===== src/rtl/rgb2yuv_arb.sv =====
// rgb2yuv_arb
// Round-robin burst arbiter sharing one rgb2yuv converter (1-cycle latency)
// between two RGB pixel requesters. Accepted pixels are issued to the
// converter and tagged with {id, last}. The tag rides a 2-stage shift
// register alongside the converter. Results land in a credit-protected output
// FIFO that feeds a valid/ready YUV stream.
//
// Parameters:
//   BURST      - max pixels accepted per grant (1..65535)
//   FIFO_DEPTH - output FIFO entries (power of two, >= 4)
//
// Ports:
//   clk                       rising-edge clock
//   rst                       asynchronous reset, ACTIVE-LOW
//   req0_valid/ready/rgb      requester 0 pixel stream, rgb = {R,G,B}
//   req1_valid/ready/rgb      requester 1 pixel stream
//   cvt_valid, cvt_R/G/B      to converter
//   cvt_Y/U/V, cvt_outvalid   from converter
//   out_valid/ready           output handshake
//   out_yuv                   {Y,U,V}
//   out_id                    requester the pixel came from
//   out_last                  pixel closed a count-terminated burst
//
// Optional feature: define RGB2YUV_ARB_STATS_EN to add the stat0_pix,
// stat1_pix and stat_stall counter outputs.

module rgb2yuv_arb #(
  parameter int BURST      = 64,
  parameter int FIFO_DEPTH = 4
) (
  input  logic        clk,
  input  logic        rst,
  input  logic        req0_valid,
  output logic        req0_ready,
  input  logic [23:0] req0_rgb,
  input  logic        req1_valid,
  output logic        req1_ready,
  input  logic [23:0] req1_rgb,
  output logic        cvt_valid,
  output logic [7:0]  cvt_R,
  output logic [7:0]  cvt_G,
  output logic [7:0]  cvt_B,
  input  logic [7:0]  cvt_Y,
  input  logic [7:0]  cvt_U,
  input  logic [7:0]  cvt_V,
  input  logic        cvt_outvalid,
  output logic        out_valid,
  input  logic        out_ready,
  output logic [23:0] out_yuv,
  output logic        out_id,
  output logic        out_last
`ifdef RGB2YUV_ARB_STATS_EN
  ,
  output logic [31:0] stat0_pix,
  output logic [31:0] stat1_pix,
  output logic [31:0] stat_stall
`endif
);

  localparam int AW = $clog2(FIFO_DEPTH);

  typedef enum logic [1:0] {IDLE, GRANT0, GRANT1} state_t;

  state_t      state_reg, state_next;
  logic        last_grant_reg, last_grant_next;
  logic [15:0] burst_cnt_reg, burst_cnt_next;

  logic        sel_id;
  logic        sel_valid;
  logic [23:0] sel_rgb;
  logic        accept;
  logic        acc_last;
  logic        burst_done;
  logic        credit_ok;

  // Tag pipeline: stage 0 is aligned with cvt_valid, stage 1 with cvt_outvalid.
  logic        tag0_id_reg, tag0_last_reg;
  logic        tag1_valid_reg, tag1_id_reg, tag1_last_reg;

  logic [25:0]   fifo_mem [FIFO_DEPTH];
  logic [AW-1:0] wr_ptr_reg, rd_ptr_reg;
  logic [AW:0]   fifo_count_reg;
  logic [AW+1:0] occupancy;
  logic          wr_en, rd_en;
  logic [25:0]   wr_data;

  assign sel_id     = (state_reg == GRANT1);
  assign sel_valid  = sel_id ? req1_valid : req0_valid;
  assign sel_rgb    = sel_id ? req1_rgb : req0_rgb;
  assign burst_done = (({1'b0, burst_cnt_reg} + 17'd1) == 17'(BURST));

  // The converter cannot be stalled, so every pixel already in the tag
  // pipeline must have a FIFO slot reserved before another is accepted.
  assign occupancy = {1'b0, fifo_count_reg}
                   + (AW+2)'(cvt_valid)
                   + (AW+2)'(tag1_valid_reg);
  assign credit_ok = (occupancy < (AW+2)'(FIFO_DEPTH));

  always_comb begin
    state_next      = state_reg;
    last_grant_next = last_grant_reg;
    burst_cnt_next  = burst_cnt_reg;
    req0_ready      = 1'b0;
    req1_ready      = 1'b0;
    accept          = 1'b0;
    acc_last        = 1'b0;
    case (state_reg)
      IDLE: begin
        if (req0_valid && req1_valid) begin
          // Contention: the requester that did not win last time goes next.
          state_next      = last_grant_reg ? GRANT0 : GRANT1;
          last_grant_next = ~last_grant_reg;
          burst_cnt_next  = '0;
        end else if (req0_valid) begin
          state_next      = GRANT0;
          last_grant_next = 1'b0;
          burst_cnt_next  = '0;
        end else if (req1_valid) begin
          state_next      = GRANT1;
          last_grant_next = 1'b1;
          burst_cnt_next  = '0;
        end
      end
      GRANT0, GRANT1: begin
        req0_ready = ~sel_id & credit_ok;
        req1_ready = sel_id & credit_ok;
        if (!sel_valid) begin
          state_next = IDLE;
        end else if (credit_ok) begin
          accept         = 1'b1;
          burst_cnt_next = burst_cnt_reg + 16'd1;
          if (burst_done) begin
            acc_last   = 1'b1;
            state_next = IDLE;
          end
        end
      end
      default: state_next = IDLE;
    endcase
  end

  always_ff @(posedge clk or negedge rst) begin
    if (!rst) begin
      state_reg      <= IDLE;
      last_grant_reg <= 1'b1;
      burst_cnt_reg  <= '0;
    end else begin
      state_reg      <= state_next;
      last_grant_reg <= last_grant_next;
      burst_cnt_reg  <= burst_cnt_next;
    end
  end

  // Converter issue stage and tag pipeline.
  always_ff @(posedge clk or negedge rst) begin
    if (!rst) begin
      cvt_valid      <= 1'b0;
      cvt_R          <= '0;
      cvt_G          <= '0;
      cvt_B          <= '0;
      tag0_id_reg    <= 1'b0;
      tag0_last_reg  <= 1'b0;
      tag1_valid_reg <= 1'b0;
      tag1_id_reg    <= 1'b0;
      tag1_last_reg  <= 1'b0;
    end else begin
      cvt_valid <= accept;
      if (accept) begin
        cvt_R         <= sel_rgb[23:16];
        cvt_G         <= sel_rgb[15:8];
        cvt_B         <= sel_rgb[7:0];
        tag0_id_reg   <= sel_id;
        tag0_last_reg <= acc_last;
      end
      tag1_valid_reg <= cvt_valid;
      tag1_id_reg    <= tag0_id_reg;
      tag1_last_reg  <= tag0_last_reg;
    end
  end

  // Output FIFO. A converter result without a matching tag is discarded.
  assign wr_en   = cvt_outvalid & tag1_valid_reg;
  assign rd_en   = out_valid & out_ready;
  assign wr_data = {cvt_Y, cvt_U, cvt_V, tag1_id_reg, tag1_last_reg};

  always_ff @(posedge clk or negedge rst) begin
    if (!rst) begin
      for (int i = 0; i < FIFO_DEPTH; i++) begin
        fifo_mem[i] <= '0;
      end
    end else if (wr_en) begin
      fifo_mem[wr_ptr_reg] <= wr_data;
    end
  end

  always_ff @(posedge clk or negedge rst) begin
    if (!rst) begin
      wr_ptr_reg     <= '0;
      rd_ptr_reg     <= '0;
      fifo_count_reg <= '0;
    end else begin
      if (wr_en) wr_ptr_reg <= wr_ptr_reg + AW'(1);
      if (rd_en) rd_ptr_reg <= rd_ptr_reg + AW'(1);
      case ({wr_en, rd_en})
        2'b10:   fifo_count_reg <= fifo_count_reg + (AW+1)'(1);
        2'b01:   fifo_count_reg <= fifo_count_reg - (AW+1)'(1);
        default: fifo_count_reg <= fifo_count_reg;
      endcase
    end
  end

  // Head entry drives the outputs directly, so they stay put under backpressure.
  assign out_valid = (fifo_count_reg != '0);
  assign {out_yuv, out_id, out_last} = fifo_mem[rd_ptr_reg];

`ifdef RGB2YUV_ARB_STATS_EN
  always_ff @(posedge clk or negedge rst) begin
    if (!rst) begin
      stat0_pix  <= '0;
      stat1_pix  <= '0;
      stat_stall <= '0;
    end else begin
      if (accept && !sel_id)         stat0_pix  <= stat0_pix + 32'd1;
      if (accept && sel_id)          stat1_pix  <= stat1_pix + 32'd1;
      if (out_valid && !out_ready)   stat_stall <= stat_stall + 32'd1;
    end
  end
`endif

endmodule


===== config.mk =====
export PLATFORM = asap7
export DESIGN_NAME = rgb2yuv_arb
export DESIGN_NICKNAME = d
export VERILOG_FILES = /design/src/rtl/rgb2yuv_arb.sv
export SDC_FILE = /design/constraint.sdc
export NUM_CORES = 1
export LEC_CHECK = 0
export ABC_AREA = 0
export BUFFER_PORTS_ARGS = -buffer_cell BUFx2_ASAP7_75t_R
export CORE_MARGIN = 2
export CORE_UTILIZATION = 58
export CORNER = TC
export DETAILED_ROUTE_END_ITERATION = 6
export PLACE_DENSITY = 0.89
export SLEW_MARGIN = 25
export SYNTH_ARGS = -nofsm -noshare
export SYNTH_HDL_FRONTEND = slang
export SYNTH_SLANG_ARGS = --single-unit

===== constraint.sdc =====
# times in ps, capacitances in fF
create_clock -name clk -period 395 [get_ports clk]
set_input_delay 59.25 -clock clk [delete_from_list [all_inputs] [get_ports clk]]
set_output_delay 59.25 -clock clk [all_outputs]
set_load 2 [all_outputs]

===== asap7_excerpts/config.mk =====
# Some lines of asap7/config.mk
# A value set with ?= is a default, which the design's own settings replace.
export DONT_USE_CELLS          = *x1p*_ASAP7* *xp*_ASAP7*
export DONT_USE_CELLS          += SDF* ICG*
export IO_PLACER_H             ?= M4
export IO_PLACER_V             ?= M5
export MIN_ROUTING_LAYER       ?= M2
export MIN_CLK_ROUTING_LAYER   ?= M4
export MAX_ROUTING_LAYER       ?= M7

===== asap7_excerpts/tech.lef =====
# Some lines of asap7/lef/asap7_tech_1x_201209.lef
LAYER M1
  TYPE ROUTING ;
  DIRECTION VERTICAL ;
  PITCH 0.036 ;
  WIDTH 0.018 ;
END M1
LAYER M2
  TYPE ROUTING ;
  DIRECTION HORIZONTAL ;
  WIDTH 0.018 ;
  PITCH 0.045 0.036 ;
END M2
LAYER M3
  TYPE ROUTING ;
  DIRECTION VERTICAL ;
  PITCH 0.036 ;
  WIDTH 0.018 ;
END M3
LAYER M4
  TYPE ROUTING ;
  DIRECTION HORIZONTAL ;
  PITCH 0.048 ;
  WIDTH 0.024 ;
END M4
LAYER M5
  TYPE ROUTING ;
  DIRECTION VERTICAL ;
  PITCH 0.048 ;
  WIDTH 0.024 ;
END M5
LAYER M6
  TYPE ROUTING ;
  DIRECTION HORIZONTAL ;
  PITCH 0.064 ;
  WIDTH 0.032 ;
END M6
LAYER M7
  TYPE ROUTING ;
  DIRECTION VERTICAL ;
  PITCH 0.064 ;
  WIDTH 0.032 ;
  TYPE ROUTING ;
  DIRECTION VERTICAL ;
END M7
# Some lines of asap7/lef/asap7sc7p5t_28_R_1x_220121a.lef
SITE asap7sc7p5t
  CLASS CORE ;
  SIZE 0.054 BY 0.270 ;
END asap7sc7p5t

===== asap7_excerpts/setRC.tcl =====
# Some lines of asap7/setRC.tcl
# kohm/um and fF/um, for estimates until the routed wires are extracted.
set_layer_rc -layer M2 -resistance 4.62311E-02 -capacitance 1.84542E-01
set_layer_rc -layer M3 -resistance 3.63251E-02 -capacitance 1.53955E-01
set_layer_rc -layer M4 -resistance 2.03083E-02 -capacitance 1.89434E-01
set_layer_rc -layer M5 -resistance 1.93005E-02 -capacitance 1.71593E-01
set_layer_rc -layer M6 -resistance 1.18619E-02 -capacitance 1.76146E-01
set_layer_rc -layer M7 -resistance 1.25311E-02 -capacitance 1.47030E-01
set_wire_rc -signal -resistance 3.23151E-02 -capacitance 1.73323E-01
set_wire_rc -clock -resistance 5.13971E-02 -capacitance 1.44549E-01

===== asap7_excerpts/cells.lib =====
/* An excerpt, not the whole library; the values are those that the flow read. Cells: for some kinds
   of gate, the type with the most total area after synthesis of run 1. Some cells of the worst
   setup path after synthesis of run 1 are included. Some of that path's arcs have their delay
   table, with only the index points near the path's slews and loads. Units and nominal conditions,
   the same in each file, are given once. Other cells, attributes and tables are omitted. */
/* asap7/lib/NLDM/asap7sc7p5t_AO_RVT_TT_nldm_211120.lib.gz */
library (asap7sc7p5t_AO_RVT_TT_nldm_211120) {
  delay_model : table_lookup;
  capacitive_load_unit (1,ff);
  leakage_power_unit : "1pW";
  time_unit : "1ps";
  voltage_unit : "1V";
  nom_temperature : 25;
  nom_voltage : 0.7;
  operating_conditions (PVT_0P7V_25C) {
    process : 1;
    temperature : 25;
    voltage : 0.7;
  }
  lu_table_template (delay_template_7x7_x1) {
    variable_1 : input_net_transition;
    variable_2 : total_output_net_capacitance;
  }
  cell (AO21x1_ASAP7_75t_R) {
    area : 0.08748;
    leakage_power () {
      value : 121.333;
    }
    pin (Y) {
      direction : output;
      function : "(A1 * A2) + (B)";
      max_capacitance : 46.08;
    }
    pin (A1) {
      direction : input;
      capacitance : 0.556025;
    }
    pin (A2) {
      direction : input;
      capacitance : 0.57002;
    }
    pin (B) {
      direction : input;
      capacitance : 0.570737;
    }
  }
  cell (AO21x2_ASAP7_75t_R) {
    area : 0.10206;
    pin (Y) {
      direction : output;
      function : "(A1 * A2) + (B)";
      max_capacitance : 92.16;
      timing () {
        related_pin : "A2";
        timing_sense : positive_unate;
        timing_type : combinational;
        cell_rise (delay_template_7x7_x1) {
          index_1 ("20, 40, 80");
          index_2 ("1.44, 2.88");
          values ( \
            "24.8748, 28.5894", \
            "30.2295, 33.9394", \
            "37.2741, 41.0506" \
          );
        }
      }
    }
    pin (A1) {
      direction : input;
      capacitance : 0.556339;
    }
    pin (A2) {
      direction : input;
      capacitance : 0.5718;
    }
    pin (B) {
      direction : input;
      capacitance : 0.572446;
    }
  }
}
/* asap7/lib/NLDM/asap7sc7p5t_INVBUF_RVT_TT_nldm_220122.lib.gz */
library (asap7sc7p5t_INVBUF_RVT_TT_nldm_211120) {
  cell (INVx1_ASAP7_75t_R) {
    area : 0.04374;
    leakage_power () {
      value : 51.1588;
    }
    pin (Y) {
      direction : output;
      function : "!A";
      max_capacitance : 46.08;
    }
    pin (A) {
      direction : input;
      capacitance : 0.619928;
    }
  }
}
/* asap7/lib/NLDM/asap7sc7p5t_SEQ_RVT_TT_nldm_220123.lib */
library (asap7sc7p5t_SEQ_RVT_TT_nldm_220123) {
  lu_table_template (delay_template_7x7) {
    variable_1 : input_net_transition;
    variable_2 : total_output_net_capacitance;
  }
  cell (DFFASRHQNx1_ASAP7_75t_R) {
    area : 0.37908;
    leakage_power () {
      value : 288.555;
    }
    pin (QN) {
      direction : output;
      function : "IQN";
      max_capacitance : 46.08;
      timing () {
        related_pin : "CLK";
        timing_sense : non_unate;
        timing_type : rising_edge;
        cell_fall (delay_template_7x7) {
          index_1 ("5, 10, 20");
          index_2 ("2.88, 5.76, 11.52");
          values ( \
            "67.2161, 80.6453, 102.26", \
            "68.9454, 82.3745, 103.994", \
            "72.3062, 85.7377, 107.359" \
          );
        }
      }
    }
    pin (CLK) {
      direction : input;
      capacitance : 0.462899;
    }
    pin (D) {
      direction : input;
      capacitance : 0.561679;
    }
    pin (RESETN) {
      direction : input;
      capacitance : 0.73979;
    }
    pin (SETN) {
      direction : input;
      capacitance : 1.07945;
    }
    ff (IQN,IQNN) {
      clear : "!SETN";
      clocked_on : "CLK";
      next_state : "!D";
      preset : "!RESETN";
    }
  }
}
/* asap7/lib/NLDM/asap7sc7p5t_SIMPLE_RVT_TT_nldm_211120.lib.gz */
library (asap7sc7p5t_SIMPLE_RVT_TT_nldm_211120) {
  lu_table_template (delay_template_7x7_x1) {
    variable_1 : input_net_transition;
    variable_2 : total_output_net_capacitance;
  }
  cell (NOR2x1_ASAP7_75t_R) {
    area : 0.08748;
    leakage_power () {
      value : 82.0628;
    }
    pin (Y) {
      direction : output;
      function : "(!A * !B)";
      max_capacitance : 46.08;
    }
    pin (A) {
      direction : input;
      capacitance : 1.00136;
    }
    pin (B) {
      direction : input;
      capacitance : 1.01718;
    }
  }
  cell (OR3x1_ASAP7_75t_R) {
    area : 0.08748;
    pin (Y) {
      direction : output;
      function : "(A) + (B) + (C)";
      max_capacitance : 46.08;
      timing () {
        related_pin : "C";
        timing_sense : positive_unate;
        timing_type : combinational;
        cell_fall (delay_template_7x7_x1) {
          index_1 ("20, 40");
          index_2 ("1.44, 2.88");
          values ( \
            "34.7543, 40.6799", \
            "38.4776, 44.4442" \
          );
        }
      }
    }
    pin (A) {
      direction : input;
      capacitance : 0.591509;
    }
    pin (B) {
      direction : input;
      capacitance : 0.553062;
    }
    pin (C) {
      direction : input;
      capacitance : 0.553348;
    }
  }
  cell (OR4x1_ASAP7_75t_R) {
    area : 0.10206;
    pin (Y) {
      direction : output;
      function : "(A) + (B) + (C) + (D)";
      max_capacitance : 46.08;
      timing () {
        related_pin : "C";
        timing_sense : positive_unate;
        timing_type : combinational;
        cell_fall (delay_template_7x7_x1) {
          index_1 ("20, 40, 80");
          index_2 ("0.72, 1.44");
          values ( \
            "39.0437, 43.1296", \
            "42.902, 46.9748", \
            "48.9047, 53.1594" \
          );
        }
      }
    }
    pin (A) {
      direction : input;
      capacitance : 0.596175;
    }
    pin (B) {
      direction : input;
      capacitance : 0.551855;
    }
    pin (C) {
      direction : input;
      capacitance : 0.547777;
    }
    pin (D) {
      direction : input;
      capacitance : 0.567232;
    }
  }
  cell (OR4x2_ASAP7_75t_R) {
    area : 0.11664;
    pin (Y) {
      direction : output;
      function : "(A) + (B) + (C) + (D)";
      max_capacitance : 92.16;
      timing () {
        related_pin : "A";
        timing_sense : positive_unate;
        timing_type : combinational;
        cell_fall (delay_template_7x7_x1) {
          index_1 ("40, 80");
          index_2 ("1.44, 2.88, 5.76, 11.52");
          values ( \
            "49.2472, 53.9506, 61.3299, 73.3455", \
            "59.99, 64.7534, 72.1486, 84.2366" \
          );
        }
      }
    }
    pin (A) {
      direction : input;
      capacitance : 0.594252;
    }
    pin (B) {
      direction : input;
      capacitance : 0.551577;
    }
    pin (C) {
      direction : input;
      capacitance : 0.548324;
    }
    pin (D) {
      direction : input;
      capacitance : 0.565738;
    }
  }
}

# Use of the excerpt's cells after synthesis of run 1
# synth_cells_by_type
lib_cell,n,area_um2
DFFASRHQNx1,160,60.653
AO21x1,179,15.659
NOR2x1,123,10.760
INVx1,97,4.243
OR3x1,13,1.137
OR4x1,8,0.816
OR4x2,1,0.117
AO21x2,1,0.102
other types (26),290,28.081
total,872,121.568

# Cell delays on the worst setup path before layout of run 1
# OpenSTA, ideal clock, no wires.
# synth_launch
path_kind,register to register
launch_clk_at_ps,0.0
# synth_arcs
lib_cell,arc,edge_in_out,in_slew_ps,load_cap_fF,cell_delay_ps
DFFASRHQNx1,CLK -> QN,rise -> fall,0.0,3.95,70.5
OR4x2,A -> Y,fall -> fall,45.0,4.79,60.2
OR3x1,C -> Y,fall -> fall,29.4,2.59,41.2
OR4x1,C -> Y,fall -> fall,24.8,0.87,40.8
AOI221x1,C -> Y,fall -> rise,15.1,2.51,25.9
AO21x2,A2 -> Y,rise -> rise,42.1,0.56,28.3
# synth_capture
t_arrival_ps,267.0
t_required_ps,376.1
path_slack_ps,109.1

==> impl_metrics.yaml, run 1 <==
sta:
  maxSlewHeadroom_pct: 32.26
  hold_ws_ps: 1.345
  fin_skew_ps: 5.848
  period_share_pct: 97.21
  tns_ps: 0
  hold_viol: 0
  slew_viol_final: 0
  worst_slew_pin_slew_ps: 216.8
  min_period_ps: 384.0
  setup_slack_ps: 11.00
  rsz0062_at_grt: "no"
  setup_viol: 0
  fmax_mhz: 2604
job:
  cap_violations: 0
die:
  fp.coreArea_um2: 206.3
  num_rows: 53
  die_w_um: 18.48
  die-area_um2: 341.4
  die_h_um: 18.48
  start_util_pct: 58.92
  io_pins: 132
clocking:
  cts.sinks: 160
  cts_made_buffers: 17
  postCtsSetupRepairBufs: 0
  ctsLongestPathBuffers: 2
  clk_latency_ps: 84
  htreeDepth: 4
  cts_root_buf: "BUFx4"
  clk_pin_slew_ps: 17
  cts_tree: "built"
place:
  io_buffers: 131
  place_hpwl_um: 1654
  routabilityCongestion: 0.5643
  pre_cts_slack_ps: 75.12
drt:
  antenna_left: 0
  drcViolationCount: 0
  drt-initial-drc-count: 204
  wl_per_cell_um: 1.859
  routed-via-count: 8492
  wl_um: 2381
  drt_first_pass_iters: 4
  viasPerCell: 6.629
pwr:
  seq_power_share_pct: 37.2
  power_frac_comb_pct: 47.0
  finalPower_mw: 2.560
  p_sw_share_pct: 36.83
  intPower_mw: 1.617
  switchingPower_uw: 942.8
  leakagePower_nw: 97.04
  power.clock.fraction_pct: 15.8
  cellPowerDensity_nw_per_um2: 17650
  max-vdd-ir-drop_mv: 6.287
logic_synthesis:
  synthDistinctLibCells: 34
  synth_area_um2: 121.6
  ys.flop_type: "DFFASRHQNx1"
  ys_ff_latch: 160
  postSynthCellCount: 872
  ys_seq_area_share_pct: 49.89
  synth.avg_cell_area_um2: 0.1394
  yosysWarningCount: 1
  async_flop_share_pct: 100.0
cells_and_area:
  drive_gt1_share_pct: 27.83
  largest_reg_flops: 104
  nets: 1240
  diodes: 0
  fin_util_pct: 70.28
  syn_to_final_growth_pct: 19.29
  fillCellCount: 1000
  multi_input_area_um2: 51.79
  seq_area_um2: 60.65
status:
  status: "finished, final reports clean"
worst_setup_path:
  required_ps: 336
  end_kind: "primary output"
  cp-start-kind: "register"
  r2r_start: "fifo_count_reg[0]"
  r2r_end: "burst_cnt_reg[3]"
  critPathKind: "reg -> out"
  reg2reg_depth: 5
  worstPathMaxFanout: 80
  arrival_ps: 325
  r2r_slack_ps: 67
global_route:
  grt_pass1_wl_um: 3833
  gr-total-overflow: 0
  grt_max_degree: 81
  grt_usage_pct: 8.390
  grt_pass1_vias: 7914
worst_hold_path:
  hold_class: "in -> async"
[power by group through the flow]
stage                     logic [mW]  clock network [mW]  registers [mW]
final                           1.20               0.403           0.953
after global routing            1.26               0.420           0.965
after CTS                       1.21               0.406           0.953
after detailed placement        1.20                   0           0.963
after global placement          1.18                   0           0.958
after floorplan                 1.00                   0           0.934
[through the flow]
step,cell area (um^2),instances
after floorplan,128.5,1031
after CTS,144.8,1279
after global placement,138.2,1224
after detailed placement,138.2,1224
final,145.0,1281
after global routing,145.0,1281
[routing by layer]
| layer | vias up | routed length [um] | GRT usage [%] |
|---|---|---|---|
| M7 | - | 0 | 0 |
| M6 | 0 | 0 | 0 |
| M5 | 0 | 78 | 2.073 |
| M4 | 75 | 334 | 4.111 |
| M3 | 592 | 1174 | 17.07 |
| M2 | 4548 | 794 | 17.84 |
| M1 | 3277 | - | - |
[cell type report]
| type | count | area share [%] |
|---|---|---|
| clock inverter | 14 | 0.9250 |
| inverter | 98 | 2.966 |
| timing repair buffer | 173 | 9.170 |
| multi-input combinational | 552 | 35.71 |
| tie | 160 | 4.826 |
| clock buffer | 18 | 2.443 |
| sequential | 160 | 41.83 |
| tap | 106 | 2.132 |
[kinds of logic after synthesis]
family / Yosys count / share of synthesized area, %
compound gates: 278 / 22.14
simple gates: 266 / 19.43
flops: 160 / 49.89
buf+inv: 159 / 7.472
xor+xnor: 7 / 0.9235
fa+ha+maj: 1 / 0.1079
other cells: 1 / 0.03598
[repair_timing]
item                                    4_1_cts  5_1_grt
endpoints found under the setup margin        0       16
resized for setup                             0        2
hold buffers                                 23        2
endpoints found under the hold margin        66        4
[Yosys cell counts, types with 2 or more instances]
cell         number  area [um^2]
OA21x2           39        3.980
AO21x1          179        15.66
OAI21x1          14        1.633
NAND3x1           2       0.3208
DFFASRHQNx1     160        60.65
NOR2x1          123        10.76
AOI21x1          11        1.283
XNOR2x2           6       0.9623
NAND2x1          40        3.499
OR4x1             8       0.8165
OR2x2            30        2.624
BUFx2            52        3.791
OR3x1            13        1.137
BUFx6f            3       0.4374
AND3x1           34        2.974
AO32x1            2       0.2333
BUFx3             5       0.4374
OA211x2          28        3.266
AND2x2           12        1.050
INVx1            97        4.243
[critical path, cell delays in order (launching register included)]
cell	delay, ps
DFFASRHQNx1	65
BUFx10	47
NAND2x1	16
OA211x2	39
AO21x1	24
BUFx2	23
[how the worst max path moves through the flow]
stage                            from           endpoint  slack (ps)  cells past startpoint
finish                  rd_ptr_reg[0]        out_yuv[23]          11                      5
global route            rd_ptr_reg[0]        out_yuv[23]           3                      5
floorplan            burst_cnt_reg[0]      tag0_last_reg         109                      5
detailed placement  fifo_count_reg[0]  burst_cnt_reg[14]          75                      5
global placement    fifo_count_reg[0]  burst_cnt_reg[14]          79                      5
CTS                     rd_ptr_reg[0]        out_yuv[23]           9                      5
[placed cells by master (no fill, tap or decap), types with 5 or more instances in the layout]
cell / instances
OAI21x1: 14
XNOR2x2: 6
OR3x1: 13
OA211x2: 28
INVx1: 97
OA21x2: 39
AOI21x1: 11
BUFx3: 11
TIEHIx1: 160
INVx6: 6
NOR2x1: 123
AND3x1: 34
AND2x2: 12
DFFASRHQNx1: 160
AO21x1: 179
BUFx10: 17
BUFx6f: 5
NAND2x1: 40
OR4x1: 8
OR2x2: 30
BUFx2: 155
(Power assumes the default switching activity.)
==> run 2: changes to the inputs <==
--- a/config.mk
+++ b/config.mk
@@ -10,6 +10,7 @@
 export CORE_MARGIN = 2
 export CORE_UTILIZATION = 58
 export CORNER = TC
+export CTS_BUF_LIST = BUFx8_ASAP7_75t_R
 export DETAILED_ROUTE_END_ITERATION = 6
 export PLACE_DENSITY = 0.89
 export SLEW_MARGIN = 25
==> run 2 against run 1 <==
  * Core utilization fell by 1.1 points
  * Non-clock buffer count fell by 25
  * Clock power fell by 9.2%
  * Clock-buffer cell count did not move
  * Combinational power barely moved
  * Sequential share of layout area rose by 0.67 points
  * Critical path type unchanged
  * Highest routed layer unchanged
==> impl_metrics.yaml, run 2 (synthesis results as in run 1) <==
drt:
  wl_um: 2370
  wl_m2_um: 787
  drcViolationCount: 0
  viasPerCell: 6.671
  wl_per_cell_um: 1.887
  drt_first_pass_iters: 4
  antenna_left: 0
  wl_m4_um: 336
  routed-via-count: 8379
  m3WireLength_um: 1166
  drt-initial-drc-count: 235
cells_and_area:
  stdcell_area_um2: 142.7
  syn_to_final_growth_pct: 17.41
  largest_reg_flops: 104
  final_cell_mix: "179 x AO21x1, 160 x DFFASRHQNx1, 160 x TIEHIx1"
  diodes: 0
  mostFrequentLayoutCell: "AO21x1"
  drive_gt1_share_pct: 26.26
  fin_util_pct: 69.18
  nets: 1215
  fin_cells: 1256
clocking:
  cts_made_buffers: 17
  htreeDepth: 4
  ctsLongestPathBuffers: 2
  ctsHoldBuffers: 0
  postCtsSetupRepairBufs: 0
  cts_resized: 0
  cts_root_buf: "BUFx8"
  clk_latency_ps: 65
  clk_pin_slew_ps: 19
  cts.sinks: 160
  cts_tree: "built"
pwr:
  power_frac_comb_pct: 47.6
  seq_power_share_pct: 37.8
  finalPower_mw: 2.517
  switchingPower_uw: 934.8
  leakagePower_nw: 94.26
  intPower_mw: 1.582
  max-vdd-ir-drop_mv: 6.124
  cellPowerDensity_nw_per_um2: 17630
  power.clock.fraction_pct: 14.5
  p_sw_share_pct: 37.15
sta:
  slew_viol_final: 0
  fin_skew_ps: 5.059
  hold_viol: 0
  maxSlewHeadroom_pct: 34.06
  fmax_mhz: 2615
  setup_slack_ps: 12.52
  period_share_pct: 96.83
  worst_slew_pin_slew_ps: 211.0
  hold_ws_ps: 6.438
  rsz0062_at_grt: "no"
  setup_viol: 0
  tns_ps: 0
  min_period_ps: 382.5
status:
  status: "finished, final reports clean"
worst_setup_path:
  worstPathCellList: "BUFx6f > NAND2x1 > OA211x2 > AO21x1 > BUFx2"
  critPathKind: "reg -> out"
  cp-start-kind: "register"
  cp_top_family: "buffers and inverters"
  cp_slowest_cell: "DFFASRHQNx1"
  arrival_ps: 323
  end_kind: "primary output"
  cp_slowest_stage_delay_ps: 65
  critical_path_buf_inv_count: 2
  required_ps: 336
  worstPathMaxFanout: 80
global_route:
  grt_max_degree: 81
  gr-total-overflow: 0
  grt_pass1_wl_um: 3799
  grt_usage_pct: 8.346
  grt_pass1_vias: 7801
place:
  place_area_um2: 138.2
  place_hpwl_um: 1654
  io_buffers: 131
  routabilityCongestion: 0.5643
  pre_cts_slack_ps: 75.12
  placedCellCount: 1224
die:
  die-area_um2: 341.4
  fp.coreArea_um2: 206.3
  die_w_um: 18.48
  die_h_um: 18.48
  io_pins: 132
  num_rows: 53
  start_util_pct: 58.92
job:
  cap_violations: 0
worst_hold_path:
  hold_class: "in -> async"
run 2: power by group through the flow:
stage	clock (mW)	combinational, mW	sequential, mW
final	0.366	1.20	0.952
after detailed placement	0	1.20	0.963
after floorplan	0	1.00	0.934
after CTS	0.367	1.20	0.952
after global routing	0.382	1.26	0.964
after global placement	0	1.18	0.958
run 2: metal layers:
metal  track usage (%)  up-vias  share of wire [%]
M3               16.89      606                 49
M5               2.155        0                3.3
M4               4.213       72                 14
M7                   0        -                  0
M1                   -     3227                  -
M2               17.66     4474                 33
M6                   0        0                  0
run 2: path summary, 6_finish.rpt:
check,from,endpoint,slack [ps],depth (start not counted)
worst max-delay path,rd_ptr_reg[0],out_yuv[23],13,5
worst min-delay path,rst,fifo_mem[61],6,1
worst max register to register,fifo_count_reg[0],burst_cnt_reg[3],68,5
worst min register to register,tag0_last_reg,tag1_last_reg,49,1
max in group asynchronous,rst,fifo_mem[46],268,2
min in group clk,cvt_Y[5],fifo_mem[101],19,2
run 2: worst reg2reg max path, stage delays in order (launching register included):
cell,delay (ps)
DFFASRHQNx1,85
MAJx2,48
OA221x2,40
AOI21x1,72
OR3x1,38
AND3x1,25
run 2: cell type report:
| class | count | area, um^2 |
|---|---|---|
| flip-flops and latches | 160 | 60.65 |
| fillers | 1004 | 63.58 |
| tie cells | 160 | 6.998 |
| clock inverters | 14 | 1.341 |
| inverters | 98 | 4.301 |
| well taps | 106 | 3.091 |
| multi-input cells | 552 | 51.79 |
| repair buffers | 148 | 11.42 |
| clock buffers | 18 | 3.149 |
